[config.mk]
export PLATFORM = ihp-sg13g2
export DESIGN_NAME = noc_tx_packetizer_flat
export DESIGN_NICKNAME = d
export VERILOG_FILES = /design/src/rtl/noc_tx_packetizer_if.sv /design/src/rtl/noc_tx_packetizer.sv /design/src/flat_wrapper.sv
export SDC_FILE = /design/constraint.sdc
export NUM_CORES = 1
export LEC_CHECK = 0
export BUFFER_PORTS_ARGS = -buffer_cell sg13g2_buf_1
export CAP_MARGIN = 20
export CORE_MARGIN = 24
export CORE_UTILIZATION = 57
export CTS_CLUSTER_DIAMETER = 100
export DETAILED_ROUTE_END_ITERATION = 7
export GPL_TIMING_DRIVEN = 1
export PLACE_DENSITY = 0.86
export SETUP_SLACK_MARGIN = 0.02
export SYNTH_ARGS = -nofsm -noshare
export SYNTH_HDL_FRONTEND = slang
export SYNTH_SLANG_ARGS = --single-unit
[constraint.sdc]
create_clock -name clk -period 1.35 [get_ports clk]
set_input_delay 0.27 -clock clk [delete_from_list [all_inputs] [get_ports clk]]
set_output_delay 0.27 -clock clk [all_outputs]
set_load 0.05 [all_outputs]
[src/rtl/noc_tx_packetizer_if.sv]
// PE-side word handshake plus the router-side 4-phase bundled-data channel
// of the NoC transmit packetizer.
interface noc_tx_packetizer_if #(
    parameter int unsigned WIDTH = 9
);
    logic             pe_valid;
    logic             pe_ready;
    logic [3:0]       pe_dest;
    logic [3:0]       pe_data;
    logic             out_req;
    logic [WIDTH-1:0] out_data;
    logic             out_ack;

    modport master (
        output pe_valid, pe_dest, pe_data, out_ack,
        input  pe_ready, out_req, out_data
    );

    modport slave (
        input  pe_valid, pe_dest, pe_data, out_ack,
        output pe_ready, out_req, out_data
    );
endinterface

[src/rtl/noc_tx_packetizer.sv]
// Buffers PE dest/payload words, forms parity-protected packets and sends
// them over a 4-phase req/ack channel with a synchronized returning ack.
module noc_tx_packetizer #(
    parameter int unsigned WIDTH = 9,
    parameter int unsigned DEPTH = 4,
    parameter int unsigned CNT_W = 8
) (
    input  logic                 clk,
    input  logic                 reset,
    noc_tx_packetizer_if.slave   bus,
    output logic                 busy,
    output logic [CNT_W-1:0]     sent_count
);
    localparam int unsigned PTR_W = $clog2(DEPTH);
    localparam int unsigned AW    = PTR_W + 1;

    typedef enum logic [1:0] {
        IDLE    = 2'd0,
        SETUP   = 2'd1,
        REQ     = 2'd2,
        RELEASE = 2'd3
    } state_t;

    state_t           state;
    logic [WIDTH-1:0] mem [DEPTH];
    logic [AW-1:0]    wr_ptr;
    logic [AW-1:0]    rd_ptr;
    logic             fifo_empty;
    logic             fifo_full;
    logic             push;
    logic             pop;
    logic [WIDTH-1:0] wr_pkt;
    logic             ack_meta;
    logic             ack_s;
    logic             req_q;
    logic [WIDTH-1:0] data_q;

    // Extra pointer MSB separates full from empty when the index bits match.
    assign fifo_empty = (wr_ptr == rd_ptr);
    assign fifo_full  = (wr_ptr[PTR_W] != rd_ptr[PTR_W]) &&
                        (wr_ptr[PTR_W-1:0] == rd_ptr[PTR_W-1:0]);
    assign push       = bus.pe_valid & ~fifo_full;
    assign pop        = (state == IDLE) & ~fifo_empty;
    assign wr_pkt     = WIDTH'({bus.pe_dest, bus.pe_data, ^{bus.pe_dest, bus.pe_data}});

    assign bus.pe_ready = ~fifo_full;
    assign bus.out_req  = req_q;
    assign bus.out_data = data_q;
    assign busy         = (state != IDLE) | ~fifo_empty;

    always_ff @(posedge clk) begin
        if (push) begin
            mem[wr_ptr[PTR_W-1:0]] <= wr_pkt;
        end
    end

    always_ff @(posedge clk or posedge reset) begin
        if (reset) begin
            wr_ptr <= '0;
            rd_ptr <= '0;
        end else begin
            if (push) wr_ptr <= wr_ptr + AW'(1);
            if (pop)  rd_ptr <= rd_ptr + AW'(1);
        end
    end

    // Two-flop synchronizer; the FSM only ever looks at ack_s.
    always_ff @(posedge clk or posedge reset) begin
        if (reset) begin
            ack_meta <= 1'b0;
            ack_s    <= 1'b0;
        end else begin
            ack_meta <= bus.out_ack;
            ack_s    <= ack_meta;
        end
    end

    // Ack levels other than the one each state waits for are ignored.
    always_ff @(posedge clk or posedge reset) begin
        if (reset) begin
            state      <= IDLE;
            req_q      <= 1'b0;
            data_q     <= '0;
            sent_count <= '0;
        end else begin
            case (state)
                IDLE: begin
                    if (!fifo_empty) begin
                        data_q <= mem[rd_ptr[PTR_W-1:0]];
                        state  <= SETUP;
                    end
                end
                SETUP: begin
                    req_q <= 1'b1;
                    state <= REQ;
                end
                REQ: begin
                    if (ack_s) begin
                        req_q <= 1'b0;
                        state <= RELEASE;
                    end
                end
                RELEASE: begin
                    if (!ack_s) begin
                        sent_count <= sent_count + CNT_W'(1);
                        state      <= IDLE;
                    end
                end
                default: state <= IDLE;
            endcase
        end
    end
endmodule

[src/flat_wrapper.sv]
// flat-port wrapper written by rule: the top's interface ports become plain ports
module noc_tx_packetizer_flat 
#(
    parameter int unsigned WIDTH = 9,
    parameter int unsigned DEPTH = 4,
    parameter int unsigned CNT_W = 8
)
  (clk, reset, busy, sent_count, bus_pe_valid, bus_pe_dest, bus_pe_data, bus_out_ack, bus_pe_ready, bus_out_req, bus_out_data);
  noc_tx_packetizer_if #(.WIDTH(WIDTH)) bus_i ();
  input  logic clk;
  input  logic reset;
  output logic busy;
  output logic [CNT_W-1:0] sent_count;
  input wire logic [$bits(bus_i.pe_valid)-1:0] bus_pe_valid;
  input wire logic [$bits(bus_i.pe_dest)-1:0] bus_pe_dest;
  input wire logic [$bits(bus_i.pe_data)-1:0] bus_pe_data;
  input wire logic [$bits(bus_i.out_ack)-1:0] bus_out_ack;
  output wire logic [$bits(bus_i.pe_ready)-1:0] bus_pe_ready;
  output wire logic [$bits(bus_i.out_req)-1:0] bus_out_req;
  output wire logic [$bits(bus_i.out_data)-1:0] bus_out_data;
  assign bus_i.pe_valid = bus_pe_valid;
  assign bus_i.pe_dest = bus_pe_dest;
  assign bus_i.pe_data = bus_pe_data;
  assign bus_i.out_ack = bus_out_ack;
  assign bus_pe_ready = bus_i.pe_ready;
  assign bus_out_req = bus_i.out_req;
  assign bus_out_data = bus_i.out_data;
  noc_tx_packetizer #(.WIDTH(WIDTH), .DEPTH(DEPTH), .CNT_W(CNT_W)) u_core (.clk(clk), .reset(reset), .bus(bus_i), .busy(busy), .sent_count(sent_count));
endmodule
======== Word-level counts from Yosys, hierarchy flattened ========
Memories as Yosys holds them, arrays and structs flattened. A register that Yosys moved wholly into a read port is not among the register bits.
Cells that the tools add are included.
storage, ports and cells
  bits in registers ....................... 19
  bits in latches ......................... 0
  bits in writable memories ............... 36
  ROM bits ................................ 0
  input bits .............................. 12
  output and inout port bits .............. 20
  word-level logic and storage cells ...... 43
  memories kept ........................... 1
memory list
  memory      depth  width  read ports  clocked after memory_dff  write ports  RTL line                 RTL
  u_core.mem  4      9      1           1                         1            noc_tx_packetizer.sv:25  logic [WIDTH-1:0] mem [DEPTH];
operators by class
  $add $sub $neg .......................... 3
  multiply operators ...................... 0
  div/mod/pow operators ................... 0
  order comparisons ....................... 0
  equality and inequality tests ........... 9
  shift-type cells ........................ 0
  mux-type cells .......................... 8
  bitwise logic cells ..................... 6
  reductions and logical operators ........ 9
operators with widths
  operator                                                                  number
  8-bit by 1-bit adder with 8-bit output (second input constant)            1
  2-bit one-hot mux with 4 select lines                                     1
  8-bit parity                                                              1
  3-bit by 1-bit adder with 3-bit output (second input constant)            2
  2-bit 2-to-1 mux                                                          3
  2-bit AND reduction                                                       3
  2-bit equality test (second input constant)                               2
  2-bit inequality test (second input constant)                             2
  2-bit nonzero test                                                        2
  3-bit equality test                                                       1
  1-bit 2-to-1 mux                                                          3
  1-bit NOT                                                                 3
  3-bit AND reduction                                                       1
  1-bit AND                                                                 2
  2-bit by 1-bit equality test with 1-bit output (second input constant)    1
  2-bit equality test                                                       1
  2-bit zero test                                                           1
  2-bit by 1-bit inequality test with 1-bit output (second input constant)  1
  1-bit one-hot mux with 2 select lines                                     1
  1-bit logical AND                                                         1
  1-bit inequality test                                                     1
  1-bit OR                                                                  1

======== Longest topological paths before layout ========
Gate-level depths: netlist of the first run.
  depth after elaboration ................. 6
  depth in mapped cells ................... 7
  depth with buffers taken out ............ 4

======== Worst setup path before layout of the first run ========
OpenSTA, ideal clock, no wires.
  path kind ............................... reg-to-reg
  from .................................... reg u_core.rd_ptr[0]
  to ...................................... mem u_core.mem[3][0]
  library setup time ...................... 0.122 ns
  arrival ................................. 0.966 ns
  data required time ...................... 1.228 ns
  slack ................................... 0.262 ns
  cell stages (with the launch flop) ...... 8
  path buffers ............................ 3
  clock period less this slack ............ 1.088 ns
  cells stage by stage .................... dfrbpq_1 buf_8 xnor2_1 nand3_1 buf_4 and4_1 buf_8 mux2_1
on the way
  cells in the longest elaborated chain, start to end .. 6
ends and longest elaborated chain
  what                                    RTL line                 RTL
  start, declared                         noc_tx_packetizer.sv:27  logic [AW-1:0] rd_ptr;
  start signal, assigned                  noc_tx_packetizer.sv:63  if (pop) rd_ptr <= rd_ptr + AW'(1);
  2-bit equality test                     noc_tx_packetizer.sv:41  (wr_ptr[PTR_W-1:0] == rd_ptr[PTR_W-1:0]);
  1-bit logical AND                       noc_tx_packetizer.sv:40  assign fifo_full = (wr_ptr[PTR_W] != rd_ptr[PTR_W]) &&
  1-bit NOT                               n/a
  net bus_pe_ready                        flat_wrapper.sv:18       output wire logic [$bits(bus_i.pe_ready)-1:0] bus_pe_ready;
  1-bit AND                               noc_tx_packetizer.sv:42  assign push = bus.pe_valid & ~fifo_full;
  1-bit 2-to-1 mux                        noc_tx_packetizer.sv:52  if (push) begin
  1-bit 2-to-1 mux (not written as such)  noc_tx_packetizer.sv:53  mem[wr_ptr[PTR_W-1:0]] <= wr_pkt;
  end, declared                           noc_tx_packetizer.sv:25
The timed path passes the listed nets, and every way through them passes these cells.

======== Final worst setup path of the first run ========
  from .................................... reg u_core.wr_ptr[0]
  to ...................................... out busy
on the way
  cells in the longest elaborated chain, start to end .. 3
ends and longest elaborated chain
  what                    RTL line                 RTL
  start, declared         noc_tx_packetizer.sv:26  logic [AW-1:0] wr_ptr;
  start signal, assigned  noc_tx_packetizer.sv:62  if (push) wr_ptr <= wr_ptr + AW'(1);
  3-bit equality test     noc_tx_packetizer.sv:39  assign fifo_empty = (wr_ptr == rd_ptr);
  1-bit NOT               noc_tx_packetizer.sv:49  assign busy = (state != IDLE) | ~fifo_empty;
  1-bit OR                noc_tx_packetizer.sv:49
  end, declared           flat_wrapper.sv:12       output logic busy;
Every way passes these cells.

==> metrics.cfg, run 1 <==
[layout]
antenna_cells=0
final_util_pct=70.8
n_fill_cell=363
fin_area_um2=6050
area_delta_synth_final_pct=18.8
drive_gt1_share_pct=8.83
final_nets=297
stdcell_count=283

[synth]
ys.flop_type=dfrbpq_1
synth_top_cell_by_area=dfrbpq_1
syn_inst=184
yosysTopAreaCellShare_pct=61.6
synthTopCellsByCount=dfrbpq_1 (64), mux2_1 (45), xnor2_1 (19)
synth.avg_cell_area_um2=27.7
yosys-top-cells-area=dfrbpq_1 (62%), mux2_1 (16%), mux4_1 (6.7%), xnor2_1 (5.4%), buf_8 (1.9%)
yosysWarningCount=1
ys_ff_latch=64
synth.most_common_cell=dfrbpq_1
netlist_area_um2=5090
yosysSeqAreaShare_pct=61.6
synth.distinct_cells=21

[global_route]
grt_pass1_vias=1787
metal2_usage_pct=13.6
use_metal4_pct=0
antenna_found_initial=0
gr-usage-metal3_pct=9.07
overflow=0
grt_first_pass_wirelength_um=11800
top_usage_layer=Metal2
grt_usage_pct=5.54
grt_max_degree=17

[clocking]
path_clk_slew_ns=0.03
cts_max_path_buffers=2
clock-root-buffer=buf_4
clkLatencyLatePin_ns=0.33
cts_buffers=17
cts_tree=built
cts_sinks=64
htree_levels=4

[floorplanning]
rows=24
coreArea_um2=8530
io_pins=32
die-area_um2=20300
start_util_pct=59.6
die_w_um=142
tapCellCount=0
die_h_um=142

[sta]
tns_ns=0
worstMarginPinSlew_ns=0.314
min_period_over_period_pct=95.6
drv_fanout=1
hold_ws_ns=0.194
fin_crit_ns=1.29
maxSlewHeadroom_pct=87.5
fmax_mhz=775
drv_slew=0
finalHoldViolations=0
skew_ns=0.00312
setup_violations=0
rsz0062_at_grt=true

[power_and_ir_drop]
p_per_area_nw_per_um2=1300
leakage_nw=197
ir_drop_uv=7300

[status]
status=complete, but fails checks
violations=max-fanout violations

[placement]
place_inst=259
place.gp.congestion=0.474
placed_cell_area_um2=5580
port_buffers=31
dp_hpwl_um=5640

[drt]
initialDrtViolationCount=83
via_per_inst=5.70
wl_per_cell_um=26.0
drt_first_pass_iters=4
drc=0
num_vias=1612
detail-route-antenna-nets=0
drt-total-wl_um=7350

[critical_path]
cp-end-kind=primary output
required_ns=1.08
crit_fanout=5
start_kind=register
crit_arrival_ns=1.02
worstSetupPathType=reg -> out

[job]
cap_violations=0

[worst_hold_path]
hold_class=reg -> reg

==> cell families after synthesis <==
kind of cell | synth area share [%]
AOI/OAI and AO/OA | 0.357
xor gates and xnor gates | 6.84
buffers and inverters | 3.57
DFF | 61.6
muxes | 22.8
other | 0.143
and+or+nand+nor | 4.71
==> cell type report <==
type / count / area [um^2] / share of cell area [%]
Clock buffer: 17 / 392 / 6.48
Inverter: 5 / 27.2 / 0.450
Multi-Input combinational cell: 105 / 1770 / 29.2
Sequential cell: 64 / 3140 / 52.0
Tie cell: 36 / 261 / 4.32
Timing Repair Buffer: 56 / 457 / 7.56
==> per-layer routing <==
layer | part of all wire, % | wire length (um)
Metal2 | 53 | 3900
Metal3 | 46 | 3410
Metal4 | 0.60 | 44
Metal5 | 0 | 0
==> sequential cells by signal, indices dropped and copies added (netlist names) <==
| signal | cells |
|---|---|
| u_core.ack_meta | 1 |
| u_core.ack_s | 1 |
| u_core.bus.out_data | 9 |
| u_core.bus.out_req | 1 |
| u_core.mem | 36 |
| u_core.rd_ptr | 3 |
| u_core.sent_count | 8 |
| u_core.state | 2 |
| u_core.wr_ptr | 3 |
==> power by group <==
part | internal, mW | switching (mW)
Clock | 0.891 | 0.499
Sequential | 3.82 | 0.349
Combinational | 1.21 | 1.07
==> worst max-delay path, cell delays in order (launching register included) <==
cell,delay (ns)
dfrbpq_2,0.21
xnor2_1,0.11
nand3b_1,0.13
nand2b_1,0.13
buf_8,0.11
==> final timing paths <==
kind / from / to / slack (ns) / cells after the start
setup reg to reg: u_core.wr_ptr[0]$_DFFE_PP0P_ / u_core.mem[3][2]$_DFFE_PP_ / 0.15 / 6
hold reg to reg: u_core.ack_meta$_DFF_PP0_ / u_core.ack_s$_DFF_PP0_ / 0.19 / 0
hold / removal: u_core.ack_meta$_DFF_PP0_ / u_core.ack_s$_DFF_PP0_ / 0.19 / 0
max in group asynchronous: reset / u_core.bus.out_data[5]$_DFFE_PP0P_ / 0.79 / 3
setup / recovery: u_core.wr_ptr[0]$_DFFE_PP0P_ / busy / 0.06 / 4
min in group asynchronous: reset / u_core.state[1]$_DFFE_PP0P_ / 0.26 / 2
==> placed cells by master (no fill, tap or decap) <==
cell	n
dfrbpq_2	4
dlygate4sd3_1	1
nand3b_1	2
nor3_1	1
nand2b_1	1
mux4_1	9
buf_4	2
buf_2	1
xnor2_1	19
buf_1	51
xor2_1	5
tiehi	36
nor2_1	2
nor2b_1	1
nand4_1	5
inv_1	5
nand2_1	6
mux2_1	45
nand3_1	5
dfrbpq_1	60
buf_8	18
a21oi_1	2
and4_1	2
==> stage by stage <==
step                total power [mW]  setup WS [ns]
finish                          7.84         0.0599
global placement                6.36          0.207
CTS                             7.86         0.0517
floorplan                       5.99          0.262
detailed placement              6.44          0.183
global route                    8.22        -0.0582
==> what timing repair did <==
item	4_1_cts	5_1_grt
setup buffers	2	4
resized for setup	2	3
pin swaps	2	4
hold buffers	0	1
hold endpoints to repair	0	1
gates cloned	0	0
endpoints found under the setup margin	2	2
Power figures use the tool's default switching activity.
==> run 2: changes to the inputs <==
--- a/config.mk
+++ b/config.mk
@@ -7,12 +7,14 @@
 export LEC_CHECK = 0
 export BUFFER_PORTS_ARGS = -buffer_cell sg13g2_buf_1
 export CAP_MARGIN = 20
+export CELL_PAD_IN_SITES_DETAIL_PLACEMENT = 0
+export CELL_PAD_IN_SITES_GLOBAL_PLACEMENT = 1
 export CORE_MARGIN = 24
-export CORE_UTILIZATION = 57
+export CORE_UTILIZATION = 50
 export CTS_CLUSTER_DIAMETER = 100
 export DETAILED_ROUTE_END_ITERATION = 7
 export GPL_TIMING_DRIVEN = 1
-export PLACE_DENSITY = 0.86
+export PLACE_DENSITY = 0.87
 export SETUP_SLACK_MARGIN = 0.02
 export SYNTH_ARGS = -nofsm -noshare
 export SYNTH_HDL_FRONTEND = slang
==> metrics.cfg, run 2 (synthesis results as in run 1) <==
[placement]
place.gp.congestion=0.526  ; +11%
port_buffers=31  ; unchanged
placed_cell_area_um2=5610  ; +0.42%
dp_hpwl_um=5710  ; +1.2%

[critical_path]
crit_fanout=2  ; -3
crit_start=u_core.rd_ptr[2]$_DFFE_PP0P_
cp_slowest_cell=dfrbpq_2
required_ns=1.08  ; about the same
path_delay_family=simple AND/OR/NAND/NOR gates
cp-end-kind=primary output
worstSetupPathType=reg -> out
path_depth=5  ; +1
r2r_cells=7  ; +1
critPathCapture=busy
crit_arrival_ns=1.13  ; +0.11 ns
critical_path.cell_chain=xor2_1 -> nand3b_1 -> buf_2 -> nand2b_1 -> buf_8
reg2reg_slack_ns=0.14  ; about the same
rr_endpoint=u_core.bus.out_data[5]$_DFFE_PP0P_
slowest_delay_ns=0.19  ; -0.02 ns
critPathBufInv=2  ; +1
r2r_start=u_core.rd_ptr[2]$_DFFE_PP0P_
start_kind=register

[sta]
fin_crit_ns=1.40  ; +0.106 ns
maxSlewHeadroom_pct=87.6  ; +0.14 points
min_period_over_period_pct=103  ; +7.9 points
skew_ns=0.00223  ; -0.000888 ns
fin_ws_ns=-0.0464  ; -0.106 ns
setup_violations=1  ; +1
finalHoldViolations=0  ; unchanged
worstMarginPinSlew_ns=0.311  ; -0.00348 ns
hold_ws_ns=0.193  ; -0.00132 ns
fmax_mhz=716  ; -7.6%
drv_slew=0  ; unchanged
drv_fanout=1  ; unchanged
rsz0062_at_grt=true

[floorplanning]
die_h_um=149  ; +4.5%
die_w_um=149  ; +4.5%
coreArea_um2=9910  ; +16%
io_pins=32  ; unchanged
die-area_um2=22200  ; +9.2%
rows=26  ; +8.3%
start_util_pct=51.4  ; -8.3 points
tapCellCount=0  ; unchanged

[clocking]
path_clk_slew_ns=0.03  ; about the same
cts_max_path_buffers=2  ; unchanged
cts_sinks=64  ; unchanged
cts_buffers=17  ; unchanged
cts_tree=built
clkLatencyLatePin_ns=0.33  ; about the same
clock-root-buffer=buf_4
htree_levels=4  ; unchanged

[power_and_ir_drop]
p_int_mw=5.97  ; +0.93%
p_comb_share_pct=30.1  ; +1.0 points
switching_power_mw=1.96  ; +1.8%
ir_drop_uv=8110  ; +11%
leakage_nw=279  ; +41%
seqPwrFrac_pct=52.4  ; -0.7 points
swShare_pct=24.7  ; +0.16 points
p_per_area_nw_per_um2=1300  ; +0.19%
clockPowerShare_pct=17.4  ; -0.3 points

[layout]
antenna_cells=0  ; unchanged
n_fill_cell=480  ; +32%
area_delta_synth_final_pct=19.9
multi_input_area_um2=1770  ; unchanged
largest_reg_flops=36  ; unchanged
final_cell_mix=dfrbpq_1 (58), buf_1 (56), mux2_1 (45)
seqCellArea_um2=3150  ; +0.12%
fin_area_um2=6100  ; +0.96%
final_util_pct=61.6  ; -9.2 points
final_nets=303  ; +2.0%
final_common_cell=dfrbpq_1
drive_gt1_share_pct=9.69  ; +0.85 points

[global_route]
overflow=0  ; unchanged
grt_max_degree=17  ; unchanged
grt_first_pass_wirelength_um=12100  ; +1.9%
antenna_found_initial=0  ; unchanged
grt_pass1_vias=1837  ; +2.8%
grt_usage_pct=5.15  ; -0.39 points

[drt]
drt_first_pass_iters=4  ; unchanged
wl_per_cell_um=26.5  ; +2.1%
num_vias=1665  ; +3.3%
dr_wl_metal3_um=3510  ; +3.2%
via_per_inst=5.76  ; +1.1%
initialDrtViolationCount=78  ; -6.0%
drt-metal2-wl_um=3990  ; +2.3%
drt-total-wl_um=7660  ; +4.2%
dr_wl_metal4_um=158  ; +260%
drc=0  ; unchanged
detail-route-antenna-nets=0  ; unchanged

[job]
cap_violations=0  ; unchanged

[worst_hold_path]
hold_class=reg -> reg
hold_start=u_core.ack_meta$_DFF_PP0_

[status]
status=complete, but fails checks
violations=max-fanout violations, negative setup slack

-- run 2: changes by cell type in the layout (fill, tap and decap cells not counted) --
cell      previous run  this run
buf_1               51        56
dfrbpq_1            60        58
dfrbpq_2             4         6
buf_2                1         2
buf_4                2         1
buf_8               18        19
-- run 2: final cells by class --
cell class	count	share of cell area, %
clock buffer	17	6.42
tie	36	4.28
timing repair buffer	62	8.38
multi-input combinational	105	28.9
inverter	5	0.446
sequential	64	51.5
-- run 2: repair_timing --
action,in CTS,in global routing
setup endpoints to repair,2,2
hold endpoints to repair,0,1
setup buffers,4,6
gates resized for setup,3,5
hold buffers,0,1
pin swaps,3,4
-- run 2: worst min path at each step --
stage,endpoint,depth (start not counted)
final,u_core.ack_s$_DFF_PP0_,0
after floorplan,u_core.ack_s$_DFF_PP0_,0
after global routing,u_core.mem[1][2]$_DFFE_PP_,2
after detailed placement,u_core.ack_s$_DFF_PP0_,0
after CTS,u_core.ack_meta$_DFF_PP0_,1
after global placement,u_core.ack_s$_DFF_PP0_,0
-- run 2: worst reg2reg max path, stage by stage, from the launching register on --
cell and delay (ns):
dfrbpq_2 0.19, xor2_1 0.15, nand3b_1 0.13, buf_1 0.08
buf_1 0.06, nand2_1 0.19, buf_8 0.16, mux2_1 0.14
-- run 2: per-stage QoR --
step / worst slack, ns / power, mW / std cells / setup TNS (ns)
after floorplan: 0.262 / 5.99 / 219 / 0
after global placement: 0.203 / 6.42 / 261 / 0
after detailed placement: 0.173 / 6.48 / 261 / 0
after CTS: -0.0521 / 7.92 / 282 / -0.0521
after global routing: -0.132 / 8.32 / 289 / -0.153
final: -0.0464 / 7.93 / 289 / -0.0464
-- run 2: power groups by stage --
| stage | clock network (mW) | logic [mW] | registers [mW] |
|---|---|---|---|
| 2_1_floorplan | 0 | 1.56 | 4.43 |
| 3_3_place_gp | 0 | 2.25 | 4.17 |
| 3_5_place_dp | 0 | 2.29 | 4.18 |
| 4_1_cts | 1.41 | 2.36 | 4.16 |
| 5_1_grt | 1.50 | 2.58 | 4.24 |
| 6_report | 1.38 | 2.39 | 4.16 |
-- run 2: routing by layer --
| layer | global-route usage [%] | vias to the layer above | part of all wire (%) |
|---|---|---|---|
| Metal1 | - | 888 | - |
| Metal2 | 12.6 | 744 | 52 |
| Metal3 | 8.42 | 33 | 46 |
| Metal4 | 0.0631 | 0 | 2.1 |
| Metal5 | 0 | - | 0 |
==> run 3: changes to the inputs <==
==> constraint.sdc (replaced) <==
create_clock -name clk -period 1.5 [get_ports clk]
set_input_delay 0.3 -clock clk [delete_from_list [all_inputs] [get_ports clk]]
set_output_delay 0.3 -clock clk [all_outputs]
set_load 0.05 [all_outputs]
==> metrics.cfg, run 3 (synthesis results as in run 1) <==
[worst_hold_path]
min_path_cells=1  ; +1
hold_class=in -> reg

[clocking]
cts_max_path_buffers=2  ; unchanged
htree_levels=4  ; unchanged
path_clk_slew_ns=0.03  ; about the same
cts_tree=built
cts_buffers=17  ; unchanged
cts_sinks=64  ; unchanged
clkLatencyLatePin_ns=0.33  ; about the same
clock-root-buffer=buf_4

[placement]
place_inst=258  ; -1.1%
place.gp.congestion=0.526  ; -0.11%
dp_hpwl_um=5520  ; -3.3%
placed_cell_area_um2=5620  ; +0.23%
port_buffers=31  ; unchanged
preCtsSetupSlack_ns=0.156  ; -0.0172 ns

[drt]
dr_wl_metal3_um=3420  ; -2.8%
drc=0  ; unchanged
drt-metal2-wl_um=3860  ; -3.3%
top_layer_used=Metal4
dr_wl_metal4_um=56  ; -65%
detail-route-antenna-nets=0  ; unchanged
wl_per_cell_um=26.5  ; -0.19%
drt_first_pass_iters=4  ; unchanged
drt-total-wl_um=7330  ; -4.3%
num_vias=1576  ; -5.3%
via_per_inst=5.69  ; -1.2%
initialDrtViolationCount=56  ; -28%

[global_route]
grt_usage_pct=5.05  ; -0.096 points
grt_first_pass_wirelength_um=11700  ; -2.7%
grt_pass1_vias=1778  ; -3.2%
overflow=0  ; unchanged
antenna_found_initial=0  ; unchanged
grt_max_degree=17  ; unchanged

[floorplanning]
rows=26  ; unchanged
coreArea_um2=9910  ; unchanged
start_util_pct=51.4  ; unchanged
die-area_um2=22200  ; unchanged
die_w_um=149  ; unchanged
tapCellCount=0  ; unchanged
io_pins=32  ; unchanged
die_h_um=149  ; unchanged

[layout]
drive_gt1_share_pct=9.03  ; -0.66 points
final_common_cell=dfrbpq_1
n_fill_cell=472  ; -1.7%
fin_area_um2=6030  ; -1.2%
largest_reg_flops=36  ; unchanged
final_nets=291  ; -4.0%
area_delta_synth_final_pct=18.4
stdcell_count=277  ; -4.2%
seqCellArea_um2=3140  ; -0.35%
final_cell_mix=dfrbpq_1 (64), mux2_1 (45), buf_1 (42)
antenna_cells=0  ; unchanged
multi_input_area_um2=1770  ; unchanged
final_util_pct=60.8  ; -0.77 points

[sta]
hold_ws_ns=0.0499  ; -0.143 ns
fmax_mhz=749
fin_ws_ns=0.165  ; +0.211 ns
finalHoldViolations=0  ; unchanged
worstMarginPinSlew_ns=0.506  ; +0.195 ns
rsz0062_at_grt=false
fin_crit_ns=1.33
skew_ns=0.00401  ; +0.00178 ns
tns_ns=0  ; +0.0464 ns
drv_slew=0  ; unchanged
maxSlewHeadroom_pct=79.8  ; -7.8 points
setup_violations=0  ; -1
min_period_over_period_pct=89.0
drv_fanout=1  ; unchanged

[power_and_ir_drop]
leakage_nw=285  ; +2.5%
p_per_area_nw_per_um2=1170  ; -9.8%
ir_drop_uv=11900  ; +46%
p_total_mw=7.06  ; -11%

[critical_path]
required_ns=1.20  ; +0.12 ns
cp-end-kind=primary output
crit_arrival_ns=1.03  ; -0.10 ns
start_kind=register
crit_fanout=3  ; +1
worstSetupPathType=reg -> out
r2r_cells=5  ; -2

[status]
status=complete, but fails checks
violations=max-fanout violations

[job]
cap_violations=0  ; unchanged

## run 3: cell types whose count changed in the layout (fill, tap and decap cells not counted)
cell / before / now
dfrbpq_2: 6 / 0
buf_4: 1 / 3
dfrbpq_1: 58 / 64
buf_1: 56 / 42
dlygate4sd3_1: 1 / 0
buf_8: 19 / 20
## run 3: worst paths after layout
check / start / to / slack, ns
worst max register to register: u_core.wr_ptr[2]$_DFFE_PP0P_ / u_core.mem[0][1]$_DFFE_PP_ / 0.19
max in group asynchronous: reset / u_core.bus.out_data[2]$_DFFE_PP0P_ / 0.88
worst min register to register: u_core.ack_meta$_DFF_PP0_ / u_core.ack_s$_DFF_PP0_ / 0.20
worst min-delay path: bus_out_ack / u_core.ack_meta$_DFF_PP0_ / 0.05
min in group asynchronous: reset / u_core.sent_count[7]$_DFFE_PP0P_ / 0.30
worst max-delay path: u_core.wr_ptr[2]$_DFFE_PP0P_ / busy / 0.17
## run 3: metal layers
| layer | up-vias | GRT usage [%] |
|---|---|---|
| Metal1 | 868 | - |
| Metal2 | 700 | 12.3 |
| Metal3 | 8 | 8.34 |
| Metal4 | 0 | 0 |
| Metal5 | - | 0 |
## run 3: power by group
part / total [mW] / internal [mW] / switching, mW
registers: 3.72 / 3.42 / 0.297
clock network: 1.26 / 0.802 / 0.456
logic: 2.08 / 1.11 / 0.973
total: 7.06 / 5.33 / 1.73
## run 3: final cells by class
class	instances	area share (%)
Sequential cell	64	52.0
Tie cell	36	4.33
Timing Repair Buffer	50	7.41
Clock buffer	17	6.50
Inverter	5	0.452
Multi-Input combinational cell	105	29.3
## run 3: critical path, cell delays in order, from the launching register on
cell and delay (ns):
dfrbpq_1 0.19, xor2_1 0.12, nand3b_1 0.15, nand2b_1 0.13, buf_8 0.11
## run 3: repair_timing
| item | in CTS | in global routing |
|---|---|---|
| setup buffers | 0 | 2 |
| endpoints found under the setup margin | 0 | 1 |
| hold buffers | 0 | 0 |
| resized for setup | 0 | 0 |
